The PDK used here is ASAP7 with modified .lib files: the timing, capacitance and power values were changed, while the .lef, .gds and wire RC files are unchanged. All results below are for the modified .lib, and differ from what the original PDK gives.

$ cat src/rtl/dest_filter_pipe.sv
// dest_filter_pipe: per-destination ingress filter for the shared-memory switch.
// Each input slot is matched against DEST (binary index or multicast mask),
// matches flow through a per-port LAT-deep collapsing pipeline with valid/ready
// backpressure, and non-matches are consumed and dropped immediately.
// Optional statistics counters are built when FILTER_STATS_EN is defined.

module dest_filter_pipe #(
  parameter int PORT_NUB   = 8,
  parameter int DATA_WIDTH = 32,
  parameter int DEST       = 0,
  parameter int LAT        = 2,
  parameter int MCAST      = 0,
  parameter int CNT_W      = 16,
  localparam int SEL_W = $clog2(PORT_NUB),
  localparam int RX_W  = (MCAST != 0) ? PORT_NUB : SEL_W,
  localparam int W_IN  = 1 + RX_W + SEL_W + DATA_WIDTH,
  localparam int W_OUT = 2 * SEL_W + DATA_WIDTH
) (
  input  logic                      clk,
  input  logic                      rst,
  input  logic [PORT_NUB*W_IN-1:0]  port_in,
  output logic [PORT_NUB-1:0]       in_ready,
  output logic [PORT_NUB*W_OUT-1:0] port_out,
  output logic [PORT_NUB-1:0]       port_valid,
  input  logic [PORT_NUB-1:0]       out_ready
`ifdef FILTER_STATS_EN
  ,
  input  logic                      stats_clr,
  output logic [PORT_NUB*CNT_W-1:0] match_cnt,
  output logic [CNT_W-1:0]          drop_cnt
`endif
);

  localparam int PL_W = SEL_W + DATA_WIDTH;
  localparam logic [SEL_W-1:0] DEST_SEL = SEL_W'(DEST);

  logic [PORT_NUB-1:0] in_valid;
  logic [PORT_NUB-1:0] hit;
  logic [PORT_NUB-1:0] match;
  logic [PORT_NUB-1:0] adv0;
  logic [PORT_NUB-1:0] head_v;
  logic [RX_W-1:0]     rx      [PORT_NUB];
  logic [PL_W-1:0]     pl_in   [PORT_NUB];
  logic [PL_W-1:0]     head_pl [PORT_NUB];

  // Split each input slot into valid, rx field and {tx, data} payload
  always_comb begin
    for (int unsigned i = 0; i < PORT_NUB; i++) begin
      in_valid[i] = port_in[i*W_IN + W_IN - 1];
      rx[i]       = port_in[i*W_IN + PL_W +: RX_W];
      pl_in[i]    = port_in[i*W_IN +: PL_W];
    end
  end

  generate
    if (MCAST != 0) begin : g_mcast
      logic [PORT_NUB-1:0] unused_rx;
      // Multicast mask: this destination's bit selects the slot
      always_comb begin
        for (int unsigned i = 0; i < PORT_NUB; i++) begin
          hit[i]       = rx[i][DEST];
          unused_rx[i] = ^rx[i];
        end
      end
    end else begin : g_ucast
      // Binary destination index compare
      always_comb begin
        for (int unsigned i = 0; i < PORT_NUB; i++) begin
          hit[i] = (rx[i] == DEST_SEL);
        end
      end
    end
  endgenerate

  // Forward only valid hits that do not loop back to their source port
  always_comb begin
    for (int unsigned i = 0; i < PORT_NUB; i++) begin
      match[i] = in_valid[i] & hit[i] & (pl_in[i][DATA_WIDTH +: SEL_W] != DEST_SEL);
    end
  end

  generate
    if (LAT == 0) begin : g_comb
      logic unused_clk;
      assign unused_clk = clk ^ rst;
      // No stages: the live input is the head and readiness follows the sink
      always_comb begin
        head_v = match;
        adv0   = out_ready;
        for (int unsigned i = 0; i < PORT_NUB; i++) begin
          head_pl[i] = pl_in[i];
        end
      end
    end else begin : g_pipe
      logic            v_q  [PORT_NUB][LAT];
      logic            v_d  [PORT_NUB][LAT];
      logic [PL_W-1:0] pl_q [PORT_NUB][LAT];
      logic [PL_W-1:0] pl_d [PORT_NUB][LAT];
      logic            adv  [PORT_NUB][LAT];

      // Advance chain is built from the head backwards so an empty stage
      // anywhere lets everything behind it move up (bubbles collapse)
      always_comb begin
        for (int unsigned i = 0; i < PORT_NUB; i++) begin
          for (int unsigned k = 0; k < LAT; k++) begin
            adv[i][k]  = 1'b0;
            v_d[i][k]  = v_q[i][k];
            pl_d[i][k] = pl_q[i][k];
          end
        end
        for (int unsigned i = 0; i < PORT_NUB; i++) begin
          adv[i][LAT-1] = !v_q[i][LAT-1] | out_ready[i];
          for (int unsigned j = 1; j < LAT; j++) begin
            adv[i][LAT-1-j] = !v_q[i][LAT-1-j] | adv[i][LAT-j];
          end
          if (adv[i][0]) begin
            v_d[i][0]  = match[i];
            pl_d[i][0] = pl_in[i];
          end
          for (int unsigned k = 1; k < LAT; k++) begin
            if (adv[i][k]) begin
              v_d[i][k]  = v_q[i][k-1];
              pl_d[i][k] = pl_q[i][k-1];
            end
          end
        end
      end

      // Stage registers; reset discards every in-flight entry
      always_ff @(posedge clk) begin
        if (rst) begin
          for (int unsigned i = 0; i < PORT_NUB; i++) begin
            for (int unsigned k = 0; k < LAT; k++) begin
              v_q[i][k]  <= 1'b0;
              pl_q[i][k] <= '0;
            end
          end
        end else begin
          v_q  <= v_d;
          pl_q <= pl_d;
        end
      end

      // Head of each chain is the last stage
      always_comb begin
        for (int unsigned i = 0; i < PORT_NUB; i++) begin
          head_v[i]  = v_q[i][LAT-1];
          head_pl[i] = pl_q[i][LAT-1];
          adv0[i]    = adv[i][0];
        end
      end
    end
  endgenerate

  // Output presentation: zero-gated payload, drop path always ready
  always_comb begin
    in_ready   = adv0 | ~match;
    port_valid = head_v;
    port_out   = '0;
    for (int unsigned i = 0; i < PORT_NUB; i++) begin
      if (head_v[i]) begin
        port_out[i*W_OUT +: W_OUT] = {DEST_SEL, head_pl[i]};
      end
    end
  end

`ifdef FILTER_STATS_EN
  logic [CNT_W-1:0] mcnt_q [PORT_NUB];
  logic [CNT_W-1:0] mcnt_d [PORT_NUB];
  logic [CNT_W-1:0] drop_q;
  logic [CNT_W-1:0] drop_d;
  logic             drop_evt;

  // Saturating counters; clear has priority over increment
  always_comb begin
    drop_evt = |(in_valid & ~match);
    drop_d   = drop_q;
    if (stats_clr) begin
      drop_d = '0;
    end else if (drop_evt && (drop_q != '1)) begin
      drop_d = drop_q + CNT_W'(1);
    end
    match_cnt = '0;
    for (int unsigned i = 0; i < PORT_NUB; i++) begin
      mcnt_d[i] = mcnt_q[i];
      if (stats_clr) begin
        mcnt_d[i] = '0;
      end else if (match[i] && adv0[i] && (mcnt_q[i] != '1)) begin
        mcnt_d[i] = mcnt_q[i] + CNT_W'(1);
      end
      match_cnt[i*CNT_W +: CNT_W] = mcnt_q[i];
    end
  end

  // Counter registers
  always_ff @(posedge clk) begin
    if (rst) begin
      drop_q <= '0;
      for (int unsigned i = 0; i < PORT_NUB; i++) begin
        mcnt_q[i] <= '0;
      end
    end else begin
      drop_q <= drop_d;
      mcnt_q <= mcnt_d;
    end
  end

  assign drop_cnt = drop_q;
`endif

endmodule

$ cat config.mk
export PLATFORM = asap7
export DESIGN_NAME = dest_filter_pipe
export DESIGN_NICKNAME = d
export VERILOG_FILES = /design/src/rtl/dest_filter_pipe.sv
export SDC_FILE = /design/constraint.sdc
export NUM_CORES = 1
export LEC_CHECK = 0
export BUFFER_PORTS_ARGS = -buffer_cell BUFx2_ASAP7_75t_R
export CAP_MARGIN = 20
export CORE_UTILIZATION = 55
export CORNER = WC
export DETAILED_ROUTE_END_ITERATION = 10
export PLACE_DENSITY = 0.81
export SLEW_MARGIN = 20
export SYNTH_ARGS = -nofsm -noshare
export SYNTH_HDL_FRONTEND = slang
export SYNTH_SLANG_ARGS = --single-unit
export WC_NLDM_LIB_FILES = /design/modified/asap7sc7p5t_AO_RVT_SS_nldm_211120.lib /design/modified/asap7sc7p5t_INVBUF_RVT_SS_nldm_220122.lib /design/modified/asap7sc7p5t_OA_RVT_SS_nldm_211120.lib /design/modified/asap7sc7p5t_SIMPLE_RVT_SS_nldm_211120.lib /design/modified/asap7sc7p5t_SEQ_RVT_SS_nldm_220123.lib
$ cat constraint.sdc
# times in ps, capacitances in fF
create_clock -name clk -period 753 [get_ports clk]
set_input_delay 112.95 -clock clk [delete_from_list [all_inputs] [get_ports clk]]
set_output_delay 112.95 -clock clk [all_outputs]
set_load 1 [all_outputs]
$ cat asap7_excerpts/config.mk
# From asap7/config.mk (excerpt)
# The design's config.mk overrides what is set with ?=.
export DONT_USE_CELLS          = *x1p*_ASAP7* *xp*_ASAP7*
export DONT_USE_CELLS          += SDF* ICG*
export IO_PLACER_H             ?= M4
export IO_PLACER_V             ?= M5
export PLACE_DENSITY ?= 0.60
export MIN_ROUTING_LAYER       ?= M2
export MIN_CLK_ROUTING_LAYER   ?= M4
export MAX_ROUTING_LAYER       ?= M7
$ cat asap7_excerpts/tech.lef
# From asap7/lef/asap7_tech_1x_201209.lef (excerpt)
LAYER M1
  TYPE ROUTING ;
  DIRECTION VERTICAL ;
  PITCH 0.036 ;
  WIDTH 0.018 ;
END M1
LAYER M2
  TYPE ROUTING ;
  DIRECTION HORIZONTAL ;
  WIDTH 0.018 ;
  PITCH 0.045 0.036 ;
END M2
LAYER M3
  TYPE ROUTING ;
  DIRECTION VERTICAL ;
  PITCH 0.036 ;
  WIDTH 0.018 ;
END M3
LAYER M4
  TYPE ROUTING ;
  DIRECTION HORIZONTAL ;
  PITCH 0.048 ;
  WIDTH 0.024 ;
END M4
LAYER M5
  TYPE ROUTING ;
  DIRECTION VERTICAL ;
  PITCH 0.048 ;
  WIDTH 0.024 ;
END M5
LAYER M6
  TYPE ROUTING ;
  DIRECTION HORIZONTAL ;
  PITCH 0.064 ;
  WIDTH 0.032 ;
END M6
LAYER M7
  TYPE ROUTING ;
  DIRECTION VERTICAL ;
  PITCH 0.064 ;
  WIDTH 0.032 ;
  TYPE ROUTING ;
  DIRECTION VERTICAL ;
END M7
# From asap7/lef/asap7sc7p5t_28_R_1x_220121a.lef (excerpt)
SITE asap7sc7p5t
  CLASS CORE ;
  SIZE 0.054 BY 0.270 ;
END asap7sc7p5t
$ cat asap7_excerpts/setRC.tcl
# From asap7/setRC.tcl (excerpt)
# Resistance in kohm and capacitance in fF, per um of wire. Final timing uses extracted values instead.
set_layer_rc -layer M2 -resistance 4.62311E-02 -capacitance 1.84542E-01
set_layer_rc -layer M3 -resistance 3.63251E-02 -capacitance 1.53955E-01
set_layer_rc -layer M4 -resistance 2.03083E-02 -capacitance 1.89434E-01
set_layer_rc -layer M5 -resistance 1.93005E-02 -capacitance 1.71593E-01
set_layer_rc -layer M6 -resistance 1.18619E-02 -capacitance 1.76146E-01
set_layer_rc -layer M7 -resistance 1.25311E-02 -capacitance 1.47030E-01
set_wire_rc -signal -resistance 3.23151E-02 -capacitance 1.73323E-01
set_wire_rc -clock -resistance 5.13971E-02 -capacitance 1.44549E-01
$ cat asap7_excerpts/modified/cells.lib
/* modified .lib (not the original values) */
/* Excerpt of the modified library that the flow read. Cells: for some kinds of gate, the type with
   the most total area after synthesis of the first run. Some cells of the worst setup path after
   layout of the first run are included. Delay tables are given for some arcs of that path, cut to
   the rows and columns near its slews and loads. Further tables are examples, with their first few
   index points only. Units and nominal conditions, the same in each file, are given once.
   Everything else is left out. */
/* /design/modified/asap7sc7p5t_INVBUF_RVT_SS_nldm_220122.lib (modified) */
library (asap7sc7p5t_INVBUF_RVT_SS_nldm_211120) {
  delay_model : table_lookup;
  capacitive_load_unit (1,ff);
  leakage_power_unit : "1pW";
  time_unit : "1ps";
  voltage_unit : "1V";
  input_threshold_pct_fall : 50;
  input_threshold_pct_rise : 50;
  nom_voltage : 0.63;
  output_threshold_pct_fall : 50;
  output_threshold_pct_rise : 50;
  slew_lower_threshold_pct_fall : 10;
  slew_lower_threshold_pct_rise : 10;
  slew_upper_threshold_pct_fall : 90;
  slew_upper_threshold_pct_rise : 90;
  lu_table_template (delay_template_7x7_x1) {
    variable_1 : input_net_transition;
    variable_2 : total_output_net_capacitance;
  }
  cell (BUFx2_ASAP7_75t_R) {
    area : 0.0729;
    leakage_power () {
      value : 5242.8;
    }
    pin (Y) {
      direction : output;
      function : "A";
      max_capacitance : 92.16;
    }
    pin (A) {
      direction : input;
      capacitance : 0.47611;
    }
  }
  cell (BUFx3_ASAP7_75t_R) {
    area : 0.08748;
    pin (Y) {
      direction : output;
      function : "A";
      max_capacitance : 92.16;
      timing () {
        related_pin : "A";
        timing_sense : positive_unate;
        timing_type : combinational;
        cell_rise (delay_template_7x7_x1) {
          index_1 ("10, 20, 40");
          index_2 ("11.52, 23.04, 46.08");
          values ( \
            "34.8756, 53.482, 90.4928", \
            "37.6654, 56.2739, 93.288", \
            "42.6974, 61.331, 98.355" \
          );
        }
      }
    }
    pin (A) {
      direction : input;
      capacitance : 0.552445;
    }
  }
  cell (INVx1_ASAP7_75t_R) {
    area : 0.04374;
    leakage_power () {
      value : 1690.11;
    }
    pin (Y) {
      direction : output;
      function : "!A";
      max_capacitance : 46.08;
      timing () {
        related_pin : "A";
        timing_sense : negative_unate;
        timing_type : combinational;
        cell_rise (delay_template_7x7_x1) {
          index_1 ("5, 10, 20");
          index_2 ("0.72, 1.44, 2.88");
          values ( \
            "11.1284, 16.3781, 26.7441", \
            "13.1102, 18.3961, 28.774", \
            "17.0352, 22.4323, 32.8335" \
          );
        }
      }
    }
    pin (A) {
      direction : input;
      capacitance : 0.61928;
    }
  }
}
/* /design/modified/asap7sc7p5t_OA_RVT_SS_nldm_211120.lib (modified) */
library (asap7sc7p5t_OA_RVT_SS_nldm_211120) {
  lu_table_template (delay_template_7x7_x1) {
    variable_1 : input_net_transition;
    variable_2 : total_output_net_capacitance;
  }
  power_lut_template (power_template_7x7_x1) {
    variable_1 : input_transition_time;
    variable_2 : total_output_net_capacitance;
  }
  cell (OA211x2_ASAP7_75t_R) {
    area : 0.11664;
    leakage_power () {
      value : 5207.75;
    }
    pin (Y) {
      direction : output;
      function : "(A1 * B * C) + (A2 * B * C)";
      max_capacitance : 92.16;
      timing () {
        related_pin : "A1";
        timing_sense : positive_unate;
        timing_type : combinational;
        cell_rise (delay_template_7x7_x1) {
          index_1 ("5, 10, 20");
          index_2 ("1.44, 2.88, 5.76");
          values ( \
            "40.4823, 47.4635, 59.1495", \
            "41.9669, 48.931, 60.6311", \
            "45.1355, 52.1199, 63.7996" \
          );
        }
      }
      internal_power () {
        related_pin : "C";
        when : "(!A1 * A2 * B)";
        rise_power (power_template_7x7_x1) {
          index_1 ("5, 10, 20");
          index_2 ("1.44, 2.88");
          values ( \
            "0.0865224, 0.0887898", \
            "0.0861156, 0.0883896", \
            "0.0853992, 0.0878538" \
          );
        }
      }
    }
    pin (A1) {
      direction : input;
      capacitance : 0.434417;
    }
    pin (A2) {
      direction : input;
      capacitance : 0.462147;
    }
    pin (B) {
      direction : input;
      capacitance : 0.350344;
    }
    pin (C) {
      direction : input;
      capacitance : 0.36015;
    }
  }
}
/* /design/modified/asap7sc7p5t_SIMPLE_RVT_SS_nldm_211120.lib (modified) */
library (asap7sc7p5t_SIMPLE_RVT_SS_nldm_211120) {
  lu_table_template (delay_template_7x7_x1) {
    variable_1 : input_net_transition;
    variable_2 : total_output_net_capacitance;
  }
  power_lut_template (power_template_7x7_x1) {
    variable_1 : input_transition_time;
    variable_2 : total_output_net_capacitance;
  }
  cell (AND4x1_ASAP7_75t_R) {
    area : 0.10206;
    leakage_power () {
      value : 3569.17;
    }
    pin (Y) {
      direction : output;
      function : "(A * B * C * D)";
      max_capacitance : 46.08;
      timing () {
        related_pin : "A";
        timing_sense : positive_unate;
        timing_type : combinational;
        cell_rise (delay_template_7x7_x1) {
          index_1 ("5, 10");
          index_2 ("0.72, 1.44, 2.88");
          values ( \
            "38.7909, 45.2402, 56.1846", \
            "39.819, 46.2454, 57.1081" \
          );
        }
      }
    }
    pin (A) {
      direction : input;
      capacitance : 0.586245;
    }
    pin (B) {
      direction : input;
      capacitance : 0.541597;
    }
    pin (C) {
      direction : input;
      capacitance : 0.537748;
    }
    pin (D) {
      direction : input;
      capacitance : 0.55807;
    }
  }
  cell (NAND2x1_ASAP7_75t_R) {
    area : 0.08748;
    leakage_power () {
      value : 2549.75;
    }
    pin (Y) {
      direction : output;
      function : "(!A) + (!B)";
      max_capacitance : 46.08;
      timing () {
        related_pin : "A";
        timing_sense : negative_unate;
        timing_type : combinational;
        cell_rise (delay_template_7x7_x1) {
          index_1 ("40, 80, 160, 320");
          index_2 ("0.72, 1.44");
          values ( \
            "32.4568, 39.0515", \
            "43.823, 52.8239", \
            "59.5327, 71.8817", \
            "81.4636, 98.1266" \
          );
        }
      }
      internal_power () {
        related_pin : "B";
        rise_power (power_template_7x7_x1) {
          index_1 ("5, 10, 20");
          index_2 ("0.72, 1.44, 2.88");
          values ( \
            "0.153286, 0.15808, 0.161568", \
            "0.14699, 0.152994, 0.157152", \
            "0.142102, 0.14534, 0.151402" \
          );
        }
      }
    }
    pin (A) {
      direction : input;
      capacitance : 0.971144;
    }
    pin (B) {
      direction : input;
      capacitance : 0.970666;
    }
  }
  cell (NOR2x1_ASAP7_75t_R) {
    area : 0.08748;
    leakage_power () {
      value : 2001.74;
    }
    pin (Y) {
      direction : output;
      function : "(!A * !B)";
      max_capacitance : 46.08;
    }
    pin (A) {
      direction : input;
      capacitance : 0.883793;
    }
    pin (B) {
      direction : input;
      capacitance : 0.898315;
    }
  }
  cell (NOR3x2_ASAP7_75t_R) {
    area : 0.2916;
    pin (Y) {
      direction : output;
      function : "(!A * !B * !C)";
      max_capacitance : 92.16;
      timing () {
        related_pin : "A";
        timing_sense : negative_unate;
        timing_type : combinational;
        cell_fall (delay_template_7x7_x1) {
          index_1 ("80, 160, 320");
          index_2 ("11.52, 23.04");
          values ( \
            "51.8159, 73.8161", \
            "71.3252, 98.5264", \
            "99.081, 136.533" \
          );
        }
      }
    }
    pin (A) {
      direction : input;
      capacitance : 2.35323;
    }
    pin (B) {
      direction : input;
      capacitance : 2.29058;
    }
    pin (C) {
      direction : input;
      capacitance : 2.1058;
    }
  }
  cell (OR3x1_ASAP7_75t_R) {
    area : 0.08748;
    leakage_power () {
      value : 2451.55;
    }
    pin (Y) {
      direction : output;
      function : "(A) + (B) + (C)";
      max_capacitance : 46.08;
      timing () {
        related_pin : "A";
        timing_sense : positive_unate;
        timing_type : combinational;
        cell_rise (delay_template_7x7_x1) {
          index_1 ("5, 10, 20");
          index_2 ("0.72, 1.44");
          values ( \
            "13.6681, 17.1307", \
            "14.9072, 18.3868", \
            "17.3782, 20.8394" \
          );
        }
      }
    }
    pin (A) {
      direction : input;
      capacitance : 0.576638;
    }
    pin (B) {
      direction : input;
      capacitance : 0.536448;
    }
    pin (C) {
      direction : input;
      capacitance : 0.536995;
    }
  }
  cell (TIELOx1_ASAP7_75t_R) {
    area : 0.04374;
    leakage_power () {
      value : 4.02203;
    }
    pin (L) {
      direction : output;
      function : "0";
    }
  }
}
/* /design/modified/asap7sc7p5t_SEQ_RVT_SS_nldm_220123.lib (modified) */
library (asap7sc7p5t_SEQ_RVT_SS_nldm_220123) {
  lu_table_template (delay_template_7x7) {
    variable_1 : input_net_transition;
    variable_2 : total_output_net_capacitance;
  }
  power_lut_template (passive_power_template_7x1) {
    variable_1 : input_transition_time;
  }
  cell (DFFHQNx1_ASAP7_75t_R) {
    area : 0.2916;
    leakage_power () {
      value : 5068.67;
    }
    pin (QN) {
      direction : output;
      function : "IQN";
      max_capacitance : 46.08;
    }
    pin (CLK) {
      direction : input;
      capacitance : 0.428772;
      internal_power () {
        when : "(!D * !QN)";
        fall_power (passive_power_template_7x1) {
          index_1 ("5, 10");
          values ( \
            "0.315911, 0.314439" \
          );
        }
      }
    }
    pin (D) {
      direction : input;
      capacitance : 0.503737;
    }
    ff (IQN,IQNN) {
      clocked_on : "CLK";
      next_state : "!D";
    }
  }
  cell (DFFHQNx2_ASAP7_75t_R) {
    area : 0.30618;
    pin (QN) {
      direction : output;
      function : "IQN";
      max_capacitance : 92.16;
      timing () {
        related_pin : "CLK";
        timing_sense : non_unate;
        timing_type : rising_edge;
        cell_rise (delay_template_7x7) {
          index_1 ("10, 20");
          index_2 ("1.44, 2.88");
          values ( \
            "57.1614, 63.4583", \
            "59.7608, 66.0747" \
          );
        }
      }
    }
    pin (CLK) {
      direction : input;
      capacitance : 0.430243;
    }
    pin (D) {
      direction : input;
      capacitance : 0.504077;
    }
    ff (IQN,IQNN) {
      clocked_on : "CLK";
      next_state : "!D";
    }
  }
}
Results with the modified .lib:
# Yosys cells after proc, flatten, opt, wreduce, memory -nomap -nowiden

Index checks and enable logic that the tools add are counted.

Output and inout port bits: 320
Register bits after elaboration: 576
Logic and storage cells: 106

Muxes and demuxes: 8
Bitwise logic cells: 34
Reduce and logical (&&, ||, !) cells: 32

Operators by type and width:

| cell               | number |
|---|---|
| 35-bit two-way mux | 8 |
| 3-bit logical NOT  | 8 |
| 3-bit nonzero test | 8 |
| 1-bit bitwise AND  | 16 |
| 1-bit logical NOT  | 16 |
| 1-bit OR           | 16 |
| 8-bit NOT          | 1 |
| 8-bit OR           | 1 |

# Logic depth before layout (Yosys ltp)

Gate-level depths: netlist of the first run.

Word-level depth: 5
Mapped depth: 7

# Worst setup path after synthesis of the first run

OpenSTA, ideal clock, no wires.

Path kind: in2out
Start: in port_in[33]
End: out in_ready[0]
Required time: 640.0 ps
Slack: 442.3 ps
Stages: 3
Path buffers: 0
Arrival time: 197.8 ps
Path through: OR3x1 -> AND4x1 -> NAND2x1

Longest elaborated chain between the ends: 4

Ends and longest elaborated chain:

| element            | line | RTL |
|---|---|---|
| start, declared    | 21   | `input logic [PORT_NUB*W_IN-1:0] port_in,` |
| 3-bit nonzero test | 78   | `match[i] = in_valid[i] & hit[i] & (pl_in[i][DATA_WIDTH +: SEL_W] != DEST_SEL);` |
| 1-bit bitwise AND  | 78   |  |
| 8-bit NOT          | 157  | `in_ready = adv0 \| ~match;` |
| 8-bit OR           | 157  |  |
| end, declared      | 22   | `output logic [PORT_NUB-1:0] in_ready,` |

No other way between the ends.

# Worst setup path after layout of the first run

Start: reg g_pipe.v_q (netlist bit port_valid[7])
End: out in_ready[7]

Longest elaborated chain between the ends: 4

Ends and longest elaborated chain:

| element                | line | RTL |
|---|---|---|
| start, declared        | 95   | `logic v_q [PORT_NUB][LAT];` |
| start signal, assigned | 139  | `v_q <= v_d;` |
| 1-bit logical NOT      | 112  | `adv[i][LAT-1] = !v_q[i][LAT-1] \| out_ready[i];` |
| 1-bit OR               | 112  |  |
| 1-bit OR               | 114  | `adv[i][LAT-1-j] = !v_q[i][LAT-1-j] \| adv[i][LAT-j];` |
| 8-bit OR               | 157  |  |

No other way between the ends.

# The excerpt's cells in the synthesized netlist of the first run

Instances and area:

| cell                         | number | area of all instances (um^2) |
|---|---|---|
| DFFHQNx1                     | 576    | 167.962 |
| OA211x2                      | 560    | 65.318 |
| NAND2x1                      | 568    | 49.689 |
| BUFx2                        | 463    | 33.753 |
| BUFx3                        | 296    | 25.894 |
| NOR2x1                       | 288    | 25.194 |
| INVx1                        | 305    | 13.341 |
| NOR3x2                       | 8      | 2.333 |
| AND4x1                       | 8      | 0.816 |
| OR3x1                        | 8      | 0.700 |
| TIELOx1                      | 1      | 0.044 |
| types not in the excerpt (4) | 72     | 13.530 |
| all cells                    | 3153   | 398.573 |

# Cell delays on the worst setup path of the routed design of the first run

Extracted parasitics: loads include the wires, and delays are computed at the effective capacitance, not at the whole load.

Path kind: reg2out
Launch clock arrival: 91.9 ps

Arcs:

| cell     | timing arc | edges      | input wire delay (ps) | input slew (ps) | load (fF) | arc delay (ps) | output arrival (ps) |
|---|---|---|---|---|---|---|---|
| DFFHQNx2 | CLK->QN    | rise->rise | 0.0                   | 16.2            | 2.37      | 62.8           | 154.7 |
| BUFx3    | A->Y       | rise->rise | 0.1                   | 28.8            | 39.95     | 72.6           | 227.4 |
| NOR3x2   | A->Y       | rise->fall | 8.4                   | 165.8           | 13.51     | 76.5           | 312.3 |
| NAND2x1  | A->Y       | fall->rise | 1.7                   | 85.3            | 0.56      | 42.8           | 356.7 |
| BUFx2    | A->Y       | rise->rise | 0.0                   | 44.0            | 1.31      | 27.9           | 384.6 |

Arrival time: 384.8 ps
Required time: 640.0 ps
Slack: 255.3 ps

Results with the modified .lib:
==> impl_metrics.env, run 1 <==
export IMPL_status="completed"
export IMPL_clock_fmax_mhz=2009
export IMPL_synth_seq_area_share=0.4214
export IMPL_synthCells=3153
export IMPL_ioPinCount=642
export IMPL_gp_congestion=0.5886
export IMPL_core_area_sq_um=718.8
export IMPL_wirelength_mm=7.462
export IMPL_cellLeakagePower_nw=10940
export IMPL_area_growth_syn_to_layout_pct=0.6696
export IMPL_wire_per_inst_microns=2.239
export IMPL_cts_tree="built"
export IMPL_ctsHoldBuffers=0
export IMPL_fin_cells=3332
export IMPL_drv_slew=0
export IMPL_reg2reg_depth=5
export IMPL_tightest_slew_ps=248.5
export IMPL_fill_cells=3470
export IMPL_dr_pass1_iters=4
export IMPL_cts_repair_resized=0
export IMPL_grt_overflow=0
export IMPL_layout_commonest_cell="BUFx2"
export IMPL_critPathRequiredTime_ps=640
export IMPL_fin_util=0.5582
export IMPL_wl_m4_mm=1.006
export IMPL_track_usage=0.1027
export IMPL_drt_initial_drc_count=734
export IMPL_drc=0
export IMPL_num_rows=99
export IMPL_fp_dieH_microns=28.92
export IMPL_path_max_fanout=37
export IMPL_timing_slew_headroom=0.2233
export IMPL_fin_setup_tns_ps=0
export IMPL_die_w_microns=28.92
export IMPL_yosysTopAreaCell="DFFHQNx1"
export IMPL_root_buffer="BUFx8"
export IMPL_ir_worst_vdd_uv=2496
export IMPL_min_delay_path_class="in -> reg"
export IMPL_antenna_left=0
export IMPL_dieArea_sq_um=836.3
export IMPL_fin_crit_sh=0.6610
export IMPL_synth_top_cells_by_area="DFFHQNx1 42%, OA211x2 16%, NAND2x1 12%"
export IMPL_numPortBuffers=617
export IMPL_clkTransAtPathRegs_ps=19
export IMPL_hold_ws_ps=71.33
export IMPL_clkSinkCount=576
export IMPL_layout_min_cycle_time_ps=497.7
export IMPL_insertion_delay_ps=93
export IMPL_via_count=23640
export IMPL_powerDensity_nw_per_um2=2733
export IMPL_synth_area_per_cell_sq_um=0.1264
export IMPL_wl_m2_mm=2.695
export IMPL_finalHoldViolCount=0
export IMPL_finish_net_count=3380
export IMPL_routed_via_density=7.095
export IMPL_worst_slack_ps=255.3
export IMPL_placed_cells=3264
export IMPL_antennaDiodeCount=0
export IMPL_hold_depth=2
export IMPL_clockBufferDepth=3
export IMPL_pre_cts_slack_ps=308.8
export IMPL_dpl_hpwl_mm=5.282
export IMPL_synthDistinctLibCells=15
export IMPL_startpoint_type="flip-flop"
export IMPL_final_cell_mix="622 x BUFx2, 568 x NAND2x1, 568 x DFFHQNx1, 560 x OA211x2, 304 x INVx1"
export IMPL_setup_violations=0
export IMPL_grt_first_pass_wirelength_mm=11.24
export IMPL_grt_max_degree=165
export IMPL_max_cap_violations=0
export IMPL_endpoint_kind="primary output"
export IMPL_start_util=0.5545
export IMPL_yosys_warnings=1
export IMPL_path_class="reg -> out"
export IMPL_ys_seq_elements=576
export IMPL_grt_pass1_vias=21340
export IMPL_rsz0062_at_grt="no"
export IMPL_drive_gt1_frac=0.4267
export IMPL_wl_m3_mm=3.275
export IMPL_netlist_area_leader_share=0.4214
export IMPL_htree_levels=2
export IMPL_post_cts_setup_buffer_count=0
export IMPL_syn_area_sq_um=398.6
export IMPL_crit_arrival_ps=385
export IMPL_finClkSkew_ps=9.543
export IMPL_cts_made_buffers=35
==> final timing paths <==
path                      start               end  slack [ps]
hold / removal     port_in[146]  g_pipe.pl_q[344]          71
hold reg to reg   g_pipe.v_q[9]     port_valid[3]          96
setup reg to reg  port_valid[1]  g_pipe.pl_q[425]         310
setup / recovery  port_valid[7]       in_ready[7]         255
==> synthesized netlist by cell type, drive strengths merged <==
| library cell | n |
|---|---|
| NOR2 | 296 |
| AND4 | 8 |
| OA211 | 560 |
| OR3 | 8 |
| DFFHQN | 576 |
| TIELO | 1 |
| OA21 | 16 |
| NAND2 | 568 |
| NOR3 | 8 |
| INV | 305 |
| BUF | 807 |
==> where the power goes <==
part / leakage [nW] / total [W] / internal [W] / switching, W
Combinational: 7490 / 0.0000787 / 0.0000366 / 0.0000346
Sequential: 2590 / 0.000552 / 0.000523 / 0.0000270
Clock: 861 / 0.000466 / 0.000225 / 0.000240
Total: 10900 / 0.00110 / 0.000784 / 0.000301
==> final cells by class <==
| cell class | count | area, sq um | area share |
|---|---|---|---|
| timing repair buffer | 652 | 49.85 | 0.1242 |
| sequential | 576 | 168.1 | 0.4189 |
| clock buffer | 53 | 14.07 | 0.03507 |
| tie | 24 | 1.050 | 0.002616 |
| tap | 248 | 7.232 | 0.01802 |
| multi-input combinational | 1464 | 146.9 | 0.3660 |
| inverter | 305 | 13.37 | 0.03332 |
| clock inverter | 10 | 0.7436 | 0.001853 |
==> sequential cells by signal (all words and copies together), names as in the netlist <==
| name | count |
|---|---|
| g_pipe.pl_q | 560 |
| g_pipe.v_q | 8 |
| port_valid | 8 |
==> through the flow <==
| step | total power, W | instance area [sq um] |
|---|---|---|
| 6_report | 0.001097 | 401.2 |
| 5_1_grt | 0.001128 | 401.2 |
| 4_1_cts | 0.001102 | 399.5 |
| 3_5_place_dp | 0.0006414 | 384.7 |
| 3_3_place_gp | 0.0006402 | 384.7 |
| 2_1_floorplan | 0.0006497 | 399.6 |
==> routing by layer <==
layer  global-route usage  vias to the layer above
M7                      0                        -
M6                      0                        2
M5                0.03884                        4
M4                0.04627                      432
M3                 0.1868                     1465
M2                 0.2366                    12420
M1                      -                     9316
==> critical path, cell delays in order, from the launching register on <==
cell and delay, ps:
DFFHQNx2 63, BUFx3 73, NOR3x2 76, NAND2x1 43, BUFx2 28
==> cells by family after synthesis <==
kind of cell    synth area share
flops                     0.4214
buf+inv                   0.2100
other cells            0.0001097
compound gates            0.1680
simple gates              0.2005
Power figures use the tool's default switching activity.
==> run 2, diff against run 1 <==
- clock period: 753 -> 508 ps (I/O delays scaled with it)
Results with the modified .lib:
==> run 2 against run 1 <==
First-iteration DRC count up 1.9%. Largest power group unchanged. Global-route usage up 0.10 points. Worst hold slack worse by 36 ps. Sequential power up 48%. Count of clock-buffer cells in the layout up 2.
==> impl_metrics.env, run 2 (same netlist as run 1, synthesis figures left out) <==
export IMPL_p_clk_frac=0.423
export IMPL_timing_slew_headroom=0.4506
export IMPL_cellLeakagePower_nw=10890
export IMPL_clkSinkCount=576
export IMPL_ioPinCount=642
export IMPL_fill_cells=3471
export IMPL_path_class="reg -> out"
export IMPL_path_cells="NOR3x2 > BUFx6f > NAND2x1 > BUFx2"
export IMPL_grt_pass1_vias=21610
export IMPL_antenna_left=0
export IMPL_clkTransAtPathRegs_ps=19
export IMPL_finClkSkew_ps=9.771
export IMPL_clock_fmax_mhz=2188
export IMPL_p_switching_w=0.0004445
export IMPL_slowest_delay_ps=111
export IMPL_core_area_sq_um=718.8
export IMPL_finish_net_count=3392
export IMPL_rsz0062_at_grt="no"
export IMPL_max_cap_violations=0
export IMPL_regMostFlops="g_pipe.pl_q"
export IMPL_numPortBuffers=617
export IMPL_slowest_stage="DFFHQNx2"
export IMPL_finalHoldViolCount=0
export IMPL_area_growth_syn_to_layout_pct=0.6621
export IMPL_layout_commonest_cell="BUFx2"
export IMPL_endpoint_kind="primary output"
export IMPL_gp_congestion=0.5996
export IMPL_root_buffer="BUFx8"
export IMPL_dr_pass1_iters=4
export IMPL_tightest_slew_ps=175.8
export IMPL_setup_violations=0
export IMPL_dieArea_sq_um=836.3
export IMPL_dpl_instance_area_sq_um=386.7
export IMPL_status="completed"
export IMPL_fp_dieH_microns=28.92
export IMPL_dpl_hpwl_mm=5.385
export IMPL_wl_m3_mm=3.268
export IMPL_clockBufferDepth=3
export IMPL_wl_m2_mm=2.726
export IMPL_routed_via_density=7.125
export IMPL_comb_power_share=0.070
export IMPL_p_sw_frac=0.2756
export IMPL_wirelength_mm=7.504
export IMPL_die_w_microns=28.92
export IMPL_post_cts_setup_buffer_count=0
export IMPL_pwr_share_seq=0.507
export IMPL_insertion_delay_ps=94
export IMPL_fin_crit_sh=0.8996
export IMPL_htree_levels=2
export IMPL_layout_min_cycle_time_ps=457.0
export IMPL_track_usage=0.1037
export IMPL_cts_repair_resized=0
export IMPL_num_rows=99
export IMPL_cts_made_buffers=34
export IMPL_start_util=0.5545
export IMPL_startpoint_type="flip-flop"
export IMPL_stdcell_area_sq_um=401.2
export IMPL_powerDensity_nw_per_um2=4019
export IMPL_path_max_fanout=72
export IMPL_finalPower_w=0.001613
export IMPL_drc=0
export IMPL_grt_max_degree=99
export IMPL_grt_first_pass_wirelength_mm=11.38
export IMPL_wire_per_inst_microns=2.244
export IMPL_via_count=23830
export IMPL_crit_arrival_ps=381
export IMPL_final_cell_mix="630 x BUFx2, 568 x NAND2x1, 568 x DFFHQNx1, 560 x OA211x2, 304 x INVx1"
export IMPL_drv_slew=0
export IMPL_cts_tree="built"
export IMPL_critPathRequiredTime_ps=432
export IMPL_drive_gt1_frac=0.4289
export IMPL_ir_worst_vdd_uv=3363
export IMPL_grt_overflow=0
export IMPL_intPower_w=0.001157
export IMPL_wl_m4_mm=1.017
export IMPL_hold_ws_ps=35.23
export IMPL_min_delay_path_class="in -> reg"
export IMPL_fin_util=0.5582
export IMPL_ctsHoldBuffers=0
export IMPL_largest_reg_flops=560
export IMPL_antennaDiodeCount=0
export IMPL_drt_initial_drc_count=748
export IMPL_fin_setup_tns_ps=0
-- run 2: cell types whose count changed in the layout (fill, tap and decap cells not counted), moves of 2 or more --
cell     change
INVx2        -3
BUFx4f       -6
INVx5        -3
BUFx3       +10
BUFx2        +8
BUFx16f      -4
INVx4        +2
BUFx6f       +8
-- run 2: layout make-up --
type	instances	area, sq um	share of cell area
inverters	305	13.37	0.03332
clock buffers	55	13.95	0.03478
well taps	248	7.232	0.01802
multi-input cells	1464	146.9	0.3660
repair buffers	665	50.17	0.1250
tie cells	24	1.050	0.002616
flip-flops and latches	576	168.1	0.4189
clock inverters	7	0.5103	0.001272
-- run 2: metal layers --
layer | vias to the layer above | track usage | part of all wire
M4 | 421 | 0.04955 | 0.14
M7 | - | 0 | 0
M6 | 0 | 0 | 0
M5 | 4 | 0.03884 | 0.066
M3 | 1519 | 0.1885 | 0.44
M1 | 9340 | - | -
M2 | 12540 | 0.2370 | 0.36
-- run 2: worst paths after layout --
check	from	end	slack, ps	cells after the start
worst max register to register	port_valid[1]	g_pipe.pl_q[459]	138	4
worst min-delay path	port_in[187]	g_pipe.pl_q[276]	35	2
worst min register to register	g_pipe.pl_q[535]	g_pipe.pl_q[500]	97	2
worst max-delay path	port_valid[5]	in_ready[5]	51	4
-- run 2: worst max-delay path: cells and delay by family (launching register included) --
| family | cells | cell delay (ps) |
|---|---|---|
| flip-flops | 1 | 111 |
| AND/OR/NAND/NOR | 2 | 76 |
| buffers and inverters | 2 | 81 |
-- run 2: power groups by stage --
stage	logic [W]	clock network [W]	registers (W)
finish	0.000113	0.000682	0.000817
global route	0.000120	0.000719	0.000820
CTS	0.000113	0.000689	0.000818
detailed placement	0.000113	0	0.000834
global placement	0.000111	0	0.000834
floorplan	0.000127	0	0.000830
-- run 2: stage by stage --
| stage | instances | setup WS, ps |
|---|---|---|
| 6_report | 3344 | 50.98 |
| 2_1_floorplan | 3176 | 243.5 |
| 5_1_grt | 3344 | 32.92 |
| 3_3_place_gp | 3282 | 147.5 |
| 3_5_place_dp | 3282 | 143.8 |
| 4_1_cts | 3344 | 47.04 |
==> run 3, diff against run 2 <==
- PLACE_DENSITY: 0.81 -> 0.91
- SLEW_MARGIN: 20 -> 10
Results with the modified .lib:
==> run 3 against run 2 <==
Via count is 0.43% lower. Total power is 1.0% lower. Register-to-register slack got worse by 12 ps. Cell area is 0.15% lower. Clock power fell by 2%. Wire length is 1.6% lower. Global-route usage is 0.19 points lower. Worst hold slack worse by 0.99 ps. Die area is the same. Critical endpoint unchanged. Largest power group unchanged.
==> impl_metrics.env, run 3 (same netlist as run 1, synthesis figures left out) <==
export IMPL_hold_ws_ps=34.24
export IMPL_dr_pass1_iters=4
export IMPL_drive_gt1_frac=0.4291
export IMPL_crit_arrival_ps=378
export IMPL_antenna_left=0
export IMPL_r2r_setup_slack_ps=127
export IMPL_core_area_sq_um=718.8
export IMPL_track_usage=0.1019
export IMPL_crit_path_end="in_ready[5]"
export IMPL_p_clk_frac=0.417
export IMPL_fill_cells=3131
export IMPL_start_util=0.5545
export IMPL_fin_setup_tns_ps=0
export IMPL_path_class="reg -> out"
export IMPL_largest_reg_flops=560
export IMPL_grt_first_pass_wirelength_mm=11.33
export IMPL_htree_levels=2
export IMPL_p_sw_frac=0.2796
export IMPL_reg2reg_depth=4
export IMPL_slowest_stage="DFFHQNx2"
export IMPL_timing_slew_headroom=0.3924
export IMPL_cts_repair_resized=0
export IMPL_layout_min_cycle_time_ps=454.0
export IMPL_finalPower_w=0.001596
export IMPL_root_buffer="BUFx8"
export IMPL_grt_max_degree=73
export IMPL_r2r_end="g_pipe.pl_q[196]"
export IMPL_pwr_share_seq=0.512
export IMPL_drc=0
export IMPL_critPathRequiredTime_ps=432
export IMPL_regMostFlops="g_pipe.pl_q"
export IMPL_final_cell_mix="622 x BUFx2, 568 x NAND2x1, 568 x DFFHQNx1, 560 x OA211x2, 304 x INVx1"
export IMPL_via_count=23720
export IMPL_ctsHoldBuffers=0
export IMPL_grt_pass1_vias=21950
export IMPL_drv_slew=0
export IMPL_num_rows=99
export IMPL_dieArea_sq_um=836.3
export IMPL_min_delay_path_class="in -> reg"
export IMPL_post_cts_setup_buffer_count=0
export IMPL_placed_cells=3283
export IMPL_numPortBuffers=617
export IMPL_dpl_instance_area_sq_um=386.6
export IMPL_tightest_slew_ps=194.4
export IMPL_endpoint_kind="primary output"
export IMPL_path_max_fanout=25
export IMPL_layout_commonest_cell="BUFx2"
export IMPL_status="completed"
export IMPL_clock_fmax_mhz=2203
export IMPL_crit_start="port_valid[5]"
export IMPL_gp_congestion=0.5826
export IMPL_slowest_delay_ps=117
export IMPL_setup_violations=0
export IMPL_ir_worst_vdd_uv=3605
export IMPL_finalHoldViolCount=0
export IMPL_clkTransAtPathRegs_ps=20
export IMPL_grt_overflow=0
export IMPL_path_cells="NOR3x2 > NAND2x1 > BUFx2"
export IMPL_routed_via_density=7.092
export IMPL_wire_per_inst_microns=2.208
export IMPL_powerDensity_nw_per_um2=3985
export IMPL_finClkSkew_ps=9.482
export IMPL_insertion_delay_ps=95
export IMPL_fp_dieH_microns=28.92
export IMPL_r2r_start="port_valid[5]"
export IMPL_stdcell_area_sq_um=400.6
export IMPL_rsz0062_at_grt="no"
export IMPL_clkSinkCount=576
export IMPL_cts_tree="built"
export IMPL_intPower_w=0.001139
export IMPL_dpl_hpwl_mm=5.383
export IMPL_ioPinCount=642
export IMPL_fin_crit_sh=0.8936
export IMPL_finish_net_count=3393
export IMPL_comb_power_share=0.071
export IMPL_area_growth_syn_to_layout_pct=0.5086
export IMPL_p_switching_w=0.0004464
export IMPL_clockBufferDepth=3
export IMPL_max_cap_violations=0
export IMPL_drt_initial_drc_count=735
export IMPL_cellLeakagePower_nw=10840
export IMPL_startpoint_type="flip-flop"
export IMPL_wirelength_mm=7.387
export IMPL_fin_cells=3345
export IMPL_die_w_microns=28.92
export IMPL_antennaDiodeCount=0
export IMPL_cts_made_buffers=34
## run 3: changes by cell type in the layout (fill, tap and decap cells not counted), sizes merged
cell,delta
BUF,-3
INV,+4
## run 3: cell type report
class,count,area (sq um),share of cell area
Sequential cell,576,168.1,0.4196
Inverter,305,13.37,0.03337
Tap cell,248,7.232,0.01805
Multi-Input combinational cell,1464,146.9,0.3666
Clock buffer,51,13.19,0.03294
Timing Repair Buffer,666,50.02,0.1249
Clock inverter,11,0.8019,0.002002
Tie cell,24,1.050,0.002620
## run 3: power groups by stage
stage	combinational [W]	clock [W]	sequential, W
floorplan	0.000127	0	0.000830
global placement	0.000110	0	0.000834
detailed placement	0.000112	0	0.000835
CTS	0.000113	0.000670	0.000819
global route	0.000120	0.000701	0.000820
finish	0.000113	0.000665	0.000818
## run 3: critical path: cells and delay by family (launching register included)
| kind | cells | cell delay, ps |
|---|---|---|
| and+or+nand+nor | 2 | 134 |
| DFF | 1 | 117 |
| buffers and inverters | 1 | 29 |
## run 3: through the flow
| stage | utilization | worst slack (ps) |
|---|---|---|
| final | 0.5573 | 54.05 |
| after global routing | 0.5573 | 34.35 |
| after CTS | 0.5573 | 47.18 |
| after detailed placement | 0.5378 | 135.4 |
| after global placement | 0.5378 | 142.4 |
| after floorplan | - | 243.5 |
## run 3: how the worst min path moves through the flow
stage	from	endpoint	slack [ps]	cells past startpoint
after detailed placement	g_pipe.v_q[3]	port_valid[6]	102	2
after global routing	port_in[291]	g_pipe.pl_q[53]	26	2
after global placement	g_pipe.v_q[3]	port_valid[6]	102	2
after CTS	port_in[264]	g_pipe.pl_q[135]	26	2
after floorplan	g_pipe.v_q[5]	port_valid[5]	100	2
final	port_in[5]	g_pipe.pl_q[530]	34	2
## run 3: routing by layer
| metal | wire, microns | part of all wire | GRT usage |
|---|---|---|---|
| M3 | 3319 | 0.45 | 0.1926 |
| M6 | 0 | 0 | 0 |
| M5 | 445 | 0.060 | 0.03391 |
| M2 | 2523 | 0.34 | 0.2243 |
| M4 | 1098 | 0.15 | 0.05190 |
| M7 | 0 | 0 | 0 |
